==> config.mk <==
export PLATFORM = asap7
export DESIGN_NAME = mem_port_arbiter
export DESIGN_NICKNAME = d
export VERILOG_FILES = /design/src/rtl/mem_port_arbiter.sv
export SDC_FILE = /design/constraint.sdc
export NUM_CORES = 1
export LEC_CHECK = 0
export BUFFER_PORTS_ARGS = -buffer_cell BUFx4_ASAP7_75t_R
export CAP_MARGIN = 20
export CORE_MARGIN = 1.5
export CORE_UTILIZATION = 40
export CORNER = WC
export CTS_CLUSTER_DIAMETER = 8
export DETAILED_ROUTE_END_ITERATION = 8
export PLACE_DENSITY = 0.68
export SYNTH_ARGS = -nofsm -noshare
export SYNTH_HDL_FRONTEND = slang
export SYNTH_SLANG_ARGS = --single-unit
==> constraint.sdc <==
# times in ps, capacitances in fF
create_clock -name clk -period 1026 [get_ports clk]
set_input_delay 102.6 -clock clk [delete_from_list [all_inputs] [get_ports clk]]
set_output_delay 102.6 -clock clk [all_outputs]
set_load 5 [all_outputs]
==> src/rtl/mem_port_arbiter.sv <==
// mem_port_arbiter: shares the single port of the on-chip fast memory
// between the instruction-fetch unit and the load/store unit. One request
// is latched at a time, the memory is driven for exactly one ACCESS cycle,
// and the winner receives registered read data with a one-cycle ack in RESP.
// Data has priority, capped by a streak counter so that fetch keeps making
// progress. Misaligned or out-of-range addresses are flagged and never write.
module mem_port_arbiter #(
  parameter int NUM_OF_BYTES = 1024,
  parameter int MAX_D_STREAK = 4
) (
  input  logic        clk,
  input  logic        reset,
  // instruction-fetch requester
  input  logic        i_req,
  input  logic [31:0] i_addr,
  output logic        i_ack,
  output logic [31:0] i_rdata,
  output logic        i_err,
  // load/store requester
  input  logic        d_req,
  input  logic        d_we,
  input  logic [31:0] d_addr,
  input  logic [31:0] d_wdata,
  output logic        d_ack,
  output logic [31:0] d_rdata,
  output logic        d_err,
  // memory port
  output logic [31:0] mem_address,
  output logic        mem_write_en,
  output logic [31:0] mem_write_data,
  input  logic [31:0] mem_read_data,
  // status
  output logic        busy
);

  localparam logic [31:0] LAST_ADDR_C  = 32'(NUM_OF_BYTES - 4);
  localparam logic [3:0]  MAX_STREAK_C = 4'(MAX_D_STREAK);

  typedef enum logic [1:0] {
    ST_IDLE   = 2'd0,
    ST_ACCESS = 2'd1,
    ST_RESP   = 2'd2
  } state_t;

  // Address legality: word aligned and inside the attached memory.
  function automatic logic addr_err_f(input logic [31:0] addr);
    addr_err_f = (addr[1:0] != 2'b00) || (addr > LAST_ADDR_C);
  endfunction

  state_t      state_r;
  state_t      state_nxt_s;
  logic [3:0]  streak_r;
  logic [3:0]  streak_nxt_s;
  logic        grant_d_s;
  logic        grant_i_s;
  logic [31:0] sel_addr_s;

  // Latched transaction (what the memory sees during ACCESS).
  logic [31:0] addr_r;
  logic        we_r;
  logic [31:0] wdata_r;
  logic        src_d_r;   // 1 = data requester won, 0 = fetch won
  logic        err_r;
  logic        mem_we_r;

  // State register and data-streak counter.
  always_ff @(posedge clk or posedge reset) begin
    if (reset) begin
      state_r  <= ST_IDLE;
      streak_r <= 4'd0;
    end else begin
      state_r  <= state_nxt_s;
      streak_r <= streak_nxt_s;
    end
  end

  // Next-state, arbitration and streak update; requests are looked at only in IDLE.
  always_comb begin
    state_nxt_s  = state_r;
    streak_nxt_s = streak_r;
    grant_d_s    = 1'b0;
    grant_i_s    = 1'b0;
    case (state_r)
      ST_IDLE: begin
        // Data wins unless fetch is waiting and the streak has hit its cap.
        if (d_req && (!i_req || (streak_r != MAX_STREAK_C))) begin
          grant_d_s = 1'b1;
        end else begin
          grant_d_s = 1'b0;
        end
        if (i_req && !grant_d_s) begin
          grant_i_s = 1'b1;
        end else begin
          grant_i_s = 1'b0;
        end
        if (grant_d_s || grant_i_s) begin
          state_nxt_s = ST_ACCESS;
        end else begin
          state_nxt_s = ST_IDLE;
        end
        // Streak counts data grants that made fetch wait; anything else resets it.
        if (grant_d_s && i_req) begin
          if (streak_r < MAX_STREAK_C) begin
            streak_nxt_s = streak_r + 4'd1;
          end else begin
            streak_nxt_s = streak_r;
          end
        end else if (grant_i_s || !i_req) begin
          streak_nxt_s = 4'd0;
        end else begin
          streak_nxt_s = streak_r;
        end
      end
      ST_ACCESS: begin
        state_nxt_s = ST_RESP;
      end
      ST_RESP: begin
        state_nxt_s = ST_IDLE;
      end
      default: begin
        state_nxt_s = ST_IDLE;
      end
    endcase
  end

  // Address of whichever requester is being granted this cycle.
  always_comb begin
    sel_addr_s = 32'h0000_0000;
    if (grant_d_s) begin
      sel_addr_s = d_addr;
    end else begin
      sel_addr_s = i_addr;
    end
  end

  // Latch the winning transaction at grant; write enable lives only for ACCESS.
  always_ff @(posedge clk or posedge reset) begin
    if (reset) begin
      addr_r   <= 32'h0000_0000;
      we_r     <= 1'b0;
      wdata_r  <= 32'h0000_0000;
      src_d_r  <= 1'b0;
      err_r    <= 1'b0;
      mem_we_r <= 1'b0;
    end else if (grant_d_s || grant_i_s) begin
      addr_r   <= sel_addr_s;
      we_r     <= grant_d_s & d_we;
      wdata_r  <= grant_d_s ? d_wdata : 32'h0000_0000;
      src_d_r  <= grant_d_s;
      err_r    <= addr_err_f(sel_addr_s);
      // Erroneous stores never reach the memory.
      mem_we_r <= grant_d_s & d_we & ~addr_err_f(sel_addr_s);
    end else begin
      mem_we_r <= 1'b0;
    end
  end

  // Capture read data at the end of ACCESS; stores and errors return zero.
  always_ff @(posedge clk or posedge reset) begin
    if (reset) begin
      i_rdata <= 32'h0000_0000;
      d_rdata <= 32'h0000_0000;
    end else if (state_r == ST_ACCESS) begin
      if (src_d_r) begin
        d_rdata <= (we_r || err_r) ? 32'h0000_0000 : mem_read_data;
      end else begin
        i_rdata <= err_r ? 32'h0000_0000 : mem_read_data;
      end
    end else begin
      i_rdata <= i_rdata;
      d_rdata <= d_rdata;
    end
  end

  // Ack/err pulses for the winner during RESP only.
  always_ff @(posedge clk or posedge reset) begin
    if (reset) begin
      i_ack <= 1'b0;
      d_ack <= 1'b0;
      i_err <= 1'b0;
      d_err <= 1'b0;
    end else begin
      i_ack <= (state_r == ST_ACCESS) && !src_d_r;
      d_ack <= (state_r == ST_ACCESS) &&  src_d_r;
      i_err <= (state_r == ST_ACCESS) && !src_d_r && err_r;
      d_err <= (state_r == ST_ACCESS) &&  src_d_r && err_r;
    end
  end

  assign mem_address    = addr_r;
  assign mem_write_data = wdata_r;
  assign mem_write_en   = mem_we_r;
  assign busy           = (state_r != ST_IDLE);

endmodule

; After elaboration in Yosys (flattened, before gate mapping)
; Index checks and enable logic that the tools add are counted.
[classes]
multipliers = 0
n_eq_ne = 3
div_mod_pow = 0
magnitude_cmp = 2
reduce_logical = 23
muxes = 16
n_addsub = 1
n_bitwise = 4
shift = 0
[op_table]
columns = cell, count
row1 = $mux W32, 4
row2 = $gt A32 B10 Y1 const B, 1
row3 = $mux W4, 3
row4 = $mux W1, 8
row5 = $logic_and A1 B1 Y1, 7
row6 = $logic_or A1 B1 Y1, 6
row7 = $reduce_bool A2 Y1, 3
row8 = $add A4 B1 Y4 const B, 1
row9 = $lt A4 B3 Y1 const B, 1
row10 = $ne A4 B3 Y1 const B, 1
row11 = $pmux W2 S2, 1
row12 = $reduce_and A2 Y1, 2
row13 = $logic_not A1 Y1, 3
row14 = $reduce_and A3 Y1, 1
row15 = $and A1 B1 Y1, 2
row16 = $eq A2 B1 Y1 const B, 1
row17 = $logic_not A2 Y1, 1
row18 = $ne A2 B1 Y1 const B, 1
row19 = $not A1 Y1, 2
[totals]
word_cells = 63
ramBits = 0
romBits = 0
latch_bits = 0
input_bits = 133
memories = 0
ff_bits = 142

; Depth between registers and ports, before layout
; Gate-level depths: netlist of run 1.
[logic_depth]
ltp_word = 12
ltp_mapped = 7
depth_no_buf = 5

; Worst setup path after synthesis of run 1
; OpenSTA, ideal clock, no wires.
[synth_timing]
kind = register to register
start = register streak_r[0]
end = register addr_r[0], in the netlist mem_address[0]
period_less_slack_ps = 394.5
arrival_ps = 360.4
path_slack_ps = 631.5
t_required_ps = 991.9
path_stages_with_launch = 8
path_cell_list = DFFASRHQNx1 -> INVx1 -> OR5x1 -> BUFx6f -> NAND2x2 -> BUFx6f -> AO21x1 -> OA21x2
[synth_between]
elab_chain_len = 11
word_cells_on_any_way = 13
[synth_lines]
columns = element, line_no
row1 = "start, declared", 52  ; logic [3:0] streak_r;
row2 = "start signal, assigned", 73  ; streak_r <= streak_nxt_s;
row3 = $ne A4 B3 Y1 *, 86  ; if (d_req && (!i_req || (streak_r != MAX_STREAK_C))) begin
row4 = $logic_or A1 B1 Y1 *, 86
row5 = $logic_and A1 B1 Y1 *, 86
row6 = $mux W1 *, 86
row7 = $mux W1 *, 83  ; case (state_r)
row8 = $logic_not A1 Y1, 91  ; if (i_req && !grant_d_s) begin
row9 = $logic_and A1 B1 Y1, 91
row10 = $mux W1, 91
row11 = $mux W1 (2 in a row), 83
row12 = $logic_or A1 B1 Y1, 145  ; end else if (grant_d_s || grant_i_s) begin
row13 = "end signal, assigned", 146  ; addr_r <= sel_addr_s;
row14 = "end, declared", 59  ; logic [31:0] addr_r;
; Every way passes the cells marked *; elsewhere a longest branch is shown, timed or not. The select of a mux whose other input is x is not followed.
; A chain may end at the register's enable or synchronous reset.

; Worst setup path in the final report of run 1
[layout_timing]
start = register state_r[0]
end = register err_r
[layout_between]
elab_chain_len = 5
word_cells_on_any_way = 8
[layout_lines]
columns = element, line_no
row1 = "start, declared", 50  ; state_t state_r;
row2 = "start signal, assigned", 72  ; state_r <= state_nxt_s;
row3 = $logic_not A2 Y1 *, 83
row4 = $mux W1, 83
row5 = $mux W32, 129  ; if (grant_d_s) begin
row6 = $gt A32 B10 Y1 or $reduce_bool A2 Y1 (tied branches), 47  ; addr_err_f = (addr[1:0] != 2'b00) || (addr > LAST_ADDR_C);
row7 = $logic_or A1 B1 Y1, 47
row8 = "end signal, assigned", 150  ; err_r <= addr_err_f(sel_addr_s);
row9 = "end, declared", 63  ; logic err_r;
; Every way passes the cells marked *; elsewhere a longest branch is shown, timed or not.

==> results.md, run 1 <==
Clock tree:
- The TritonCTS sink count is 142.
- CTS built an H-tree with a depth of 4.
- The clock latency at the later pin of the worst-skew pair is about 120 ps.
- The number of buffers between clock root and the deepest sink is 2.
- The clock edge transition at the registers on the reported setup and hold paths is 24 ps.
- The buffers inserted during post-CTS setup optimization is 0.
- For this design, the CTS-stage hold fixing added 0 buffers.
- The CTS tree is built.
- The tree is rooted in a BUFx4.
- The total of cells resized after clock tree synthesis is 0.
- The number of buffers created by CTS is 17.

Placement:
- OpenSTA, run right after detailed placement, puts the worst setup slack at 443 ps.
- Once detailed placement completed, the half-perimeter wirelength came to ~1900 µm.
- The weighted congestion at the end of routability-driven global placement is 0.556.
- Input and output buffers added on the ports amount to 266.

Floorplan:
- The core region is 240 µm².
- The number of top-level pins is 267.
- Once the floorplan was initialized, standard cells occupied 40.8% of the core.
- The die boundary width is 18.6 µm.
- The cell row count is 57.
- The die area is between 300 and 400 µm².
- The y dimension of the die is between 15 and 20 µm.

GRT:
- The number of global-route vias before repair was 7142.
- Summed over all layers, the global routing overflow is 0.
- The first global-routing pass estimated roughly 4000 µm of wire.
- The pin count of the biggest net entering global routing is 93.
- The overall track demand over capacity in global routing is under 10%.

Yosys:
- The count of unique library cells instantiated by Yosys is 27.
- The top cell type by area accounts for between 50% and 60% of the synthesized area.
- Summing the sequential cell areas from Yosys gives 55.0% of the chip area.
- After technology mapping, the gate count stands at approximately 700.
- Sorting the synthesized cells by area gives the leading types as DFFASRHQNx1 55%, AO21x1 8.8%, AND3x1 8.0%.
- In the synthesized netlist the async set-or-reset flop fraction comes to 100%.
- After synthesis, the most frequently instantiated cells are 148 x INVx1, 142 x DFFASRHQNx1, 98 x AO21x1, 90 x AND3x1, 67 x BUFx2.
- By instance count, the leading cell after synthesis is INVx1.
- The total of warnings raised by yosys is 1.
- Summing every instance area after synthesis gives 97.9 µm².
- The dominant cell type by area after synthesis is DFFASRHQNx1.
- The most frequently used flop master after synthesis is DFFASRHQNx1.
- The flip-flop and latch count after synthesis is 142.
- The average cell area after synthesis is 0.141 µm².

Pwr:
- The analysis attributes to cell leakage a power of 1530 nW.
- Across the VDD grid, the largest voltage drop is about 1.2 mV.
- The power per standard cell area is 4140 mW/mm².

Critical path:
- The data required time at the worst endpoint is 1116 ps.
- The start-to-end type of the worst setup path is flip-flop to flip-flop.
- The category of the worst setup path launch point is a flip-flop.
- The worst setup path is captured at a flip-flop.
- The largest fanout of any net on the critical path is 41.
- Across all register-to-register paths, the minimum setup slack is 462 ps.
- Data arrives at the worst endpoint at 654 ps.

Drt:
- The post-route DRC violation count is 0.
- After the first detailed-routing iteration, the DRC count stood at 228.
- The mean number of vias per cell is 6.55.
- The number of routed nets with antenna violations is 0.
- Summing over every cut layer, the via total after detailed routing is between 7000 and 8000.
- The number of detailed-routing iterations run before antenna repair is 4.
- The average wire per cell in the routed design is 2.21 µm.
- For this block, the routed nets add up to 2600 µm of wire.

Status:
- The flow ran to the end, and the final reports show no timing, DRC or antenna violations.

Timing:
- The max-slew violation count is 0.
- The setup skew after layout is 9.62 ps.
- Setup repair after global routing left no endpoint under its margin.
- The minimum clock period is 564 ps.
- The final-report hold violation count is 0.
- After layout, the worst path uses 55.0% of the clock period.
- The final setup slack of the worst path is 462 ps.
- The total negative slack for setup checks is 0 ps.
- The relative slew slack is 19.5%.
- The fmax is 1770 MHz.
- The slew of the pin with the lowest slew margin is roughly 260 ps.
- The count of final setup violators is 0.

Layout:
- The net count of the finished layout is around 1200.
- The area growth from synthesis to layout is 36.8%.
- The count of fill cells added during filler insertion is 1329.
- The proportion of layout cells with a drive suffix above 1 is between 30% and 40%.
- The number of diodes is 0.

Job:
- The number of violations of the max-capacitance limit is 0.

Min path:
- In this run the worst hold path is classified as primary input to flip-flop.
-- cell type report --
cell class	count	area (µm²)	share of cell area, %
well taps	114	3.32	2.48
tie cells	142	6.21	4.64
flip-flops and latches	142	53.8	40.2
clock inverters	12	1.28	0.958
inverters	148	6.55	4.89
repair buffers	274	27.8	20.8
multi-input cells	328	31.4	23.4
clock buffers	18	3.57	2.67
-- state kept, by name, indices dropped and copies added, names as in the netlist, 2 cells and up --
signal and flops:
streak_r 4, mem_write_data 32, state_r 2, d_rdata 32
i_rdata 32, mem_address 32
-- critical path, cell delays in order, from the launching register on --
cell and delay [ps]:
DFFASRHQNx1 107, AND3x1 145, BUFx2 147, AO21x1 57
AO22x2 39, OA21x2 32
-- final timing paths --
kind,endpoint,start,cells past startpoint
max,err_r,state_r[0],5
min,mem_write_data[31],d_wdata[31],2
max reg2reg,err_r,state_r[0],5
min reg2reg,we_r,we_r,1
max in group asynchronous,mem_address[13],reset,3
min in group asynchronous,i_rdata[21],reset,2
-- stage by stage --
stage	utilization (%)	hold slack (ps)	total power (W)	instance area [µm²]	std cells
floorplan	-	77.9	0.000381	104	837
global placement	53.8	82.1	0.000443	129	1148
detailed placement	53.8	81.8	0.000444	129	1148
CTS	55.8	18.9	0.000559	134	1178
global route	55.8	14.2	0.000576	134	1178
finish	55.8	20.7	0.000555	134	1178
-- kinds of logic after synthesis --
logic type	synth area share [%]
simple gates	14.5
xor+xnor	0.164
compound gates	17.3
buf+inv	12.9
flops	55.0
other cells	0.0447
-- power breakdown --
| group | switching, W | internal, W | total [W] |
|---|---|---|---|
| clock network | 0.0000529 | 0.0000619 | 0.000115 |
| logic | 0.000155 | 0.000117 | 0.000273 |
| registers | 0.0000164 | 0.000151 | 0.000168 |
-- layout by cell type, fill, tap and decap left out, drive strengths merged --
cell type	n
OAI22	1
AND5	1
XNOR2	1
OR4	8
OA22	8
OA21	27
DFFASRHQN	142
AO21	98
AO22	1
AND4	2
OR5	7
OR3	5
NAND2	27
OAI21	1
NOR3	1
CKINVDC	1
TIEHI	142
INV	159
NOR2	4
AND2	12
AO32	32
AOI21	1
AO211	1
BUF	292
AND3	90
-- layer usage --
| metal | part of all wire, % | global-route usage, % | routed length, µm | up-vias |
|---|---|---|---|---|
| M2 | 38 | 20.6 | 981 | 4146 |
| M4 | 16 | 5.69 | 404 | 134 |
| M1 | - | - | - | 2828 |
| M5 | 4.6 | 2.85 | 120 | 2 |
| M7 | 0 | 0 | 0 | - |
| M3 | 42 | 15.8 | 1100 | 604 |
| M6 | 0 | 0 | 0 | 0 |
No activity file was read; power rests on OpenSTA's default activity.
==> inputs of run 2 (changes only) <==
==> constraint.sdc (replaced) <==
# times in ps, capacitances in fF
create_clock -name clk -period 580 [get_ports clk]
set_input_delay 58 -clock clk [delete_from_list [all_inputs] [get_ports clk]]
set_output_delay 58 -clock clk [all_outputs]
set_load 5 [all_outputs]
==> run 2 against run 1 <==
Against the previous run: hold slack worse by 14 ps; sequential share of layout area is 2.3 points lower; flip-flop and latch count stayed put; power is 80% higher; first-iteration DRC count down 32%; critical path depth rose by 2; critical endpoint is now mem_address[8].
==> results.md, run 2 (synthesis gave the netlist of run 1 again) <==
Clock tree:
- The H-tree level count is 4 (unchanged).
- The CTS root buffer is BUFx4.
- The hold buffer count at cts came to 72 (+72).
- The number of buffers created by CTS is 17 (unchanged).
- The TritonCTS sink count came to 142 (unchanged).
- The clock edge transition at the registers on the reported setup and hold paths is 25 ps (about the same).
- The total of cells resized after clock tree synthesis is 0 (unchanged).
- The number of buffers between clock root and the deepest sink is 2 (unchanged).
- The buffers inserted during post-CTS setup optimization was 0 (unchanged).
- The clock latency at the later pin of the worst-skew pair is 125 ps (about the same).
- TritonCTS built the clock tree.

Critical path:
- The data arrival at the endpoint of the critical path is 615 ps (-39 ps).
- The start-to-end type of the worst setup path is flip-flop to flip-flop.
- The category of the worst setup path capture point is a flip-flop.
- The data required time at the worst endpoint is 694 ps (-422 ps).
- The largest fanout of any net on the critical path was 59 (+44%).
- Among all stages on the critical path, the largest delay is contributed by DFFASRHQNx1.
- The total buffers and inverters traversed by the critical path is 3 (+2).
- The signal on the critical path passes through INVx1 > OR5x1 > BUFx5 > AND2x2 > OA22x2 > BUFx2 > AO21x1.
- Among cell families on the critical path, the largest total delay comes from simple AND/OR/NAND/NOR gates.
- The largest incremental delay on the critical path is 101 ps (-46 ps).
- The category of the worst setup path launch point is a flip-flop.

Timing:
- The hold slack is 7.21 ps (-13.5 ps).
- The setup skew after layout is 9.56 ps (-0.0608 ps).
- The total negative slack for setup checks came to 0 ps (unchanged).
- The final setup slack of the worst path is 79.1 ps (-383 ps).
- The relative slew slack is 23.8% (+4.4 points).
- The slew of the pin with the lowest slew margin is 244 ps (-13.9 ps).
- The final clock period utilization by the worst path was 86.4% (+31 points).
- The minimum clock period came to 501 ps (-63.0 ps).
- The fmax is 2000 MHz (+13%).
- Setup repair after global routing left no endpoint under its margin.
- The final-report hold violation count is 0 (unchanged).
- The max-slew violation count is 0 (unchanged).
- The count of final setup violators is 0 (unchanged).

Floorplan:
- The cell row count came to 57 (unchanged).
- The area inside the core boundary is 240 µm² (unchanged).
- The initial standard-cell utilization of the core is 40.8% (unchanged).
- The y dimension of the die is 18.6 µm (unchanged).
- The die boundary width was 18.6 µm (unchanged).
- The die area is 348 µm² (unchanged).
- The number of top-level pins came to 267 (unchanged).

Drt:
- The number of design-rule violations left by the first detailed-router iteration came to 154 (-32%).
- The number of routed nets with antenna violations is 0 (unchanged).
- The average wire per cell in the routed design was 2.14 µm (-3.1%).
- The overall via count from detail_route is 8203 (+6.3%).
- The number of detailed-routing iterations run before antenna repair is 4 (unchanged).
- The mean number of vias per cell is 6.43 (-1.8%).
- The sum of routed wire segments on M2 is 940 µm (-4.2%).
- The post-route DRC violation count is 0 (unchanged).
- The routed length on M4 was 406 µm (+0.50%).
- The sum of M3 wire segment lengths after detailed routing is 1230 µm (+12%).
- The wire length reported by the detailed router is 2730 µm (+4.9%).

Pwr:
- The leakage power is 1630 nW (+6.5%).
- The worst vdd rail ir drop was 3.20 mV (+170%).
- The power per standard cell area is 7050 mW/mm² (+70%).

GRT:
- The number of global-route vias before repair came to 7629 (+6.8%).
- The total congestion overflow after global routing is 0 (unchanged).
- The pin count of the biggest net entering global routing is 84 (-9.7%).
- The overall track demand over capacity in global routing is 9.27% (+0.26 points).
- The wire length of the first global-routing pass is 4060 µm (+2.5%).

Placement:
- The worst-case setup slack after placement came to 111 ps (-331 ps).
- The count of buffers from port buffering is 266 (unchanged).
- The post-DP HPWL is 1960 µm (+1.2%).
- The weighted congestion at the end of routability-driven global placement is 0.562 (+1.1%).

Layout:
- The area growth from synthesis to layout is 45.1%.
- Leaving out fill and tap cells, the most frequent cell in the layout is BUFx4.
- In the layout the commonest cells are 267 x BUFx4, 145 x INVx1, 142 x DFFASRHQNx1, 142 x TIEHIx1, 100 x BUFx2.
- The number of diodes was 0 (unchanged).
- The proportion of layout cells with a drive suffix above 1 is 39.2% (+5.6 points).
- The number of nets in the layout is 1282 (+8.1%).

Job:
- The number of violations of the max-capacitance limit is 0 (unchanged).

Status:
- The run finished with clean final reports.

Min path:
- The class of the tightest hold or removal check is primary input to asynchronous set/reset pin.
==> run 2: layout make-up <==
| class | count | area [µm²] |
|---|---|---|
| Clock buffer | 19 | 3.62 |
| Clock inverter | 13 | 2.11 |
| Fill cell | 1295 | 98.1 |
| Inverter | 148 | 6.58 |
| Multi-Input combinational cell | 328 | 31.4 |
| Sequential cell | 142 | 53.8 |
| Tap cell | 114 | 3.32 |
| Tie cell | 142 | 6.21 |
| Timing Repair Buffer | 370 | 35.0 |
==> run 2: metrics by stage <==
stage	power, W	area, µm²	utilization, %	std cells
floorplan	0.000672	104	-	837
detailed placement	0.000786	129	53.9	1149
global placement	0.000783	129	53.9	1149
finish	0.00100	142	59.1	1276
global route	0.00104	142	59.1	1276
CTS	0.00100	140	58.4	1253
==> run 2: metal layers <==
layer | vias up | global-route usage, % | share of wire (%)
M4 | 143 | 5.63 | 15
M3 | 646 | 17.2 | 45
M1 | 3022 | - | -
M5 | 0 | 3.46 | 5.8
M2 | 4392 | 19.7 | 34
M7 | - | 0 | 0
M6 | 0 | 0 | 0
==> run 2: path summary, 6_finish.rpt <==
| check | startpoint | endpoint | slack, ps | cells after the start |
|---|---|---|---|---|
| min in group clk | d_wdata[13] | mem_write_data[13] | 7 | 3 |
| max in group asynchronous | reset | mem_address[31] | 366 | 4 |
| hold reg to reg | we_r | we_r | 82 | 1 |
| setup / recovery | streak_r[0] | mem_address[8] | 79 | 7 |
| setup reg to reg | streak_r[0] | mem_address[8] | 79 | 7 |
| hold / removal | reset | i_rdata[22] | 7 | 3 |
==> run 2: power by group <==
part / switching (W) / total, W / internal (W)
sequential: 0.0000294 / 0.000297 / 0.000267
combinational: 0.000279 / 0.000493 / 0.000213
clock: 0.000100 / 0.000212 / 0.000111
total: 0.000409 / 0.00100 / 0.000591
==> run 2: worst min-delay path, cell delays in order <==
cell	delay, ps
BUFx2	23
BUFx4	40
INVx6	57
==> inputs of run 3 (changes only) <==
--- a/config.mk
+++ b/config.mk
@@ -7,7 +7,7 @@
 export LEC_CHECK = 0
 export BUFFER_PORTS_ARGS = -buffer_cell BUFx4_ASAP7_75t_R
 export CAP_MARGIN = 20
-export CORE_MARGIN = 1.5
+export CORE_ASPECT_RATIO = 0.8
 export CORE_UTILIZATION = 40
 export CORNER = WC
 export CTS_CLUSTER_DIAMETER = 8
==> run 3 against run 2 <==
Against the previous run: critical path depth fell by 1; flip-flop and latch count did not move; clock skew fell by 0.54 ps; non-clock buffer count rose by 4; first-iteration DRC count rose by 20%; largest power group unchanged; hold slack got worse by 1.8 ps; cell area rose by 0.15%.
==> results.md, run 3 (synthesis gave the netlist of run 1 again) <==
Status:
- The run finished with clean final reports.

Timing:
- The minimum clock period is 466 ps (-34.7 ps).
- The fmax came to 2150 MHz (+7.4%).
- The total negative slack for setup checks came to 0 ps (unchanged).
- The relative slew slack came to 10.7% (-13 points).
- The slew of the pin with the lowest slew margin is 286 ps (+42.2 ps).
- The final-report hold violation count is 0 (unchanged).
- The final clock period utilization by the worst path was 80.4% (-6.0 points).
- Setup repair after global routing left no endpoint under its margin.
- The setup skew after layout is 9.02 ps (-0.540 ps).
- The max-slew violation count is 0 (unchanged).
- The count of final setup violators came to 0 (unchanged).
- The hold slack is 5.42 ps (-1.79 ps).

Layout:
- The area growth from synthesis to layout is 45.3%.
- The sequential cell area is 53.8 µm² (unchanged).
- The proportion of layout cells with a drive suffix above 1 is 39.5% (+0.21 points).
- The count of fill cells added during filler insertion is 1264 (-2.4%).
- The share of the core filled with cells in the final layout is 59.2% (+0.091 points).
- In the layout the commonest cells are 267 x BUFx4, 145 x INVx1, 142 x DFFASRHQNx1, 142 x TIEHIx1, 101 x BUFx2.
- The number of nets in the layout is 1286 (+0.31%).
- The number of diodes is 0 (unchanged).
- The library cell used most frequently in the layout, excluding fill and tap cells, is BUFx4.
- The multi-input gate area in the final layout is 31.4 µm² (unchanged).

Critical path:
- The largest fanout of any net on the critical path is 36 (-39%).
- The data arrival at the endpoint of the critical path was 578 ps (-36 ps).
- The critical path is of the flip-flop to flip-flop type.
- The category of the worst setup path capture point is a flip-flop.
- STA classifies the critical path startpoint as a flip-flop.
- The data required time at the worst endpoint is 692 ps (-2 ps).

Pwr:
- The leakage power was 1640 nW (+0.69%).
- The worst vdd rail ir drop is 2.37 mV (-26%).
- The power per standard cell area was 7090 mW/mm² (+0.65%).
- The power after layout is 0.00101 W (+0.80%).

Floorplan:
- The y dimension of the die was 16.0 µm (-14%).
- The initial standard-cell utilization of the core is 40.8% (unchanged).
- The cell row count is 51 (-11%).
- The area inside the core boundary is 240 µm² (unchanged).
- The die area is 312 µm² (-10%).
- The die boundary width came to 19.5 µm (+4.5%).
- The number of top-level pins is 267 (unchanged).

GRT:
- The overall track demand over capacity in global routing is 10.0% (+0.74 points).
- The total congestion overflow after global routing was 0 (unchanged).
- The wire length of the first global-routing pass was 3970 µm (-2.2%).
- The number of global-route vias before repair is 7404 (-2.9%).
- The pin count of the biggest net entering global routing came to 91 (+8.3%).

Clock tree:
- The CTS root buffer is BUFx4.
- The number of buffers created by CTS is 17 (unchanged).
- The number of buffers between clock root and the deepest sink came to 2 (unchanged).
- TritonCTS built the clock tree.
- The clock latency at the later pin of the worst-skew pair is 124 ps (about the same).
- The TritonCTS sink count is 142 (unchanged).
- The total of cells resized after clock tree synthesis is 0 (unchanged).
- The H-tree level count came to 4 (unchanged).
- The buffers inserted during post-CTS setup optimization was 0 (unchanged).
- The clock edge transition at the registers on the reported setup and hold paths was 25 ps (about the same).

Drt:
- The overall via count from detail_route was 8178 (-0.30%).
- The number of routed nets with antenna violations was 0 (unchanged).
- The number of detailed-routing iterations run before antenna repair is 4 (unchanged).
- The number of design-rule violations left by the first detailed-router iteration came to 185 (+20%).
- The post-route DRC violation count was 0 (unchanged).
- The average wire per cell in the routed design is 2.06 µm (-3.7%).
- The wire length reported by the detailed router is 2610 µm (-4.3%).
- The mean number of vias per cell was 6.45 (+0.32%).

Placement:
- The post-DP HPWL was 1870 µm (-4.7%).
- The weighted congestion at the end of routability-driven global placement is 0.554 (-1.5%).
- The count of buffers from port buffering is 266 (unchanged).

Job:
- The number of violations of the max-capacitance limit came to 0 (unchanged).

Min path:
- The path class of the tightest hold or removal check is primary input to asynchronous set/reset pin.
[run 3: power by group]
part | internal, W | total, W | switching (W)
registers | 0.000267 | 0.000297 | 0.0000295
clock network | 0.000114 | 0.000219 | 0.000105
logic | 0.000216 | 0.000494 | 0.000277
[run 3: worst paths after layout]
path / startpoint / to / slack, ps / cells past startpoint
worst max-delay path: streak_r[0] / mem_address[3] / 114 / 6
worst min-delay path: reset / d_rdata[20] / 5 / 3
worst max register to register: streak_r[0] / mem_address[3] / 114 / 6
worst min register to register: we_r / we_r / 82 / 1
max in group asynchronous: reset / i_rdata[17] / 369 / 4
min in group clk: d_wdata[5] / mem_write_data[5] / 7 / 3
[run 3: per-stage QoR]
step           std cells  worst slack (ps)  area [µm²]
2_1_floorplan        837               185         104
3_3_place_gp        1141               127         129
3_5_place_dp        1141               120         129
4_1_cts             1241               112         140
5_1_grt             1268              97.2         142
6_report            1268               114         142
[run 3: worst max-delay path, stage by stage (launching register included)]
cell	delay (ps)
DFFASRHQNx1	101
INVx1	32
OR5x1	100
BUFx3	72
AND2x2	70
OA22x2	45
AO21x1	31
[run 3: repair_timing]
action	in CTS	in global routing
hold buffers	68	27
endpoints found under the setup margin	0	0
hold endpoints to repair	104	27
[run 3: layer usage]
layer,up-vias,global-route usage [%],wire length (µm)
M7,-,0,0
M2,4352,23.1,937
M1,3030,-,-
M6,0,0,0
M5,0,2.96,106
M3,655,17.3,1130
M4,141,6.63,436
[run 3: cell type report]
type	count	share of cell area (%)
clock inverter	14	1.65
tie	142	4.37
timing repair buffer	374	24.9
multi-input combinational	328	22.1
inverter	148	4.62
sequential	142	37.8
tap	102	2.09
clock buffer	18	2.51
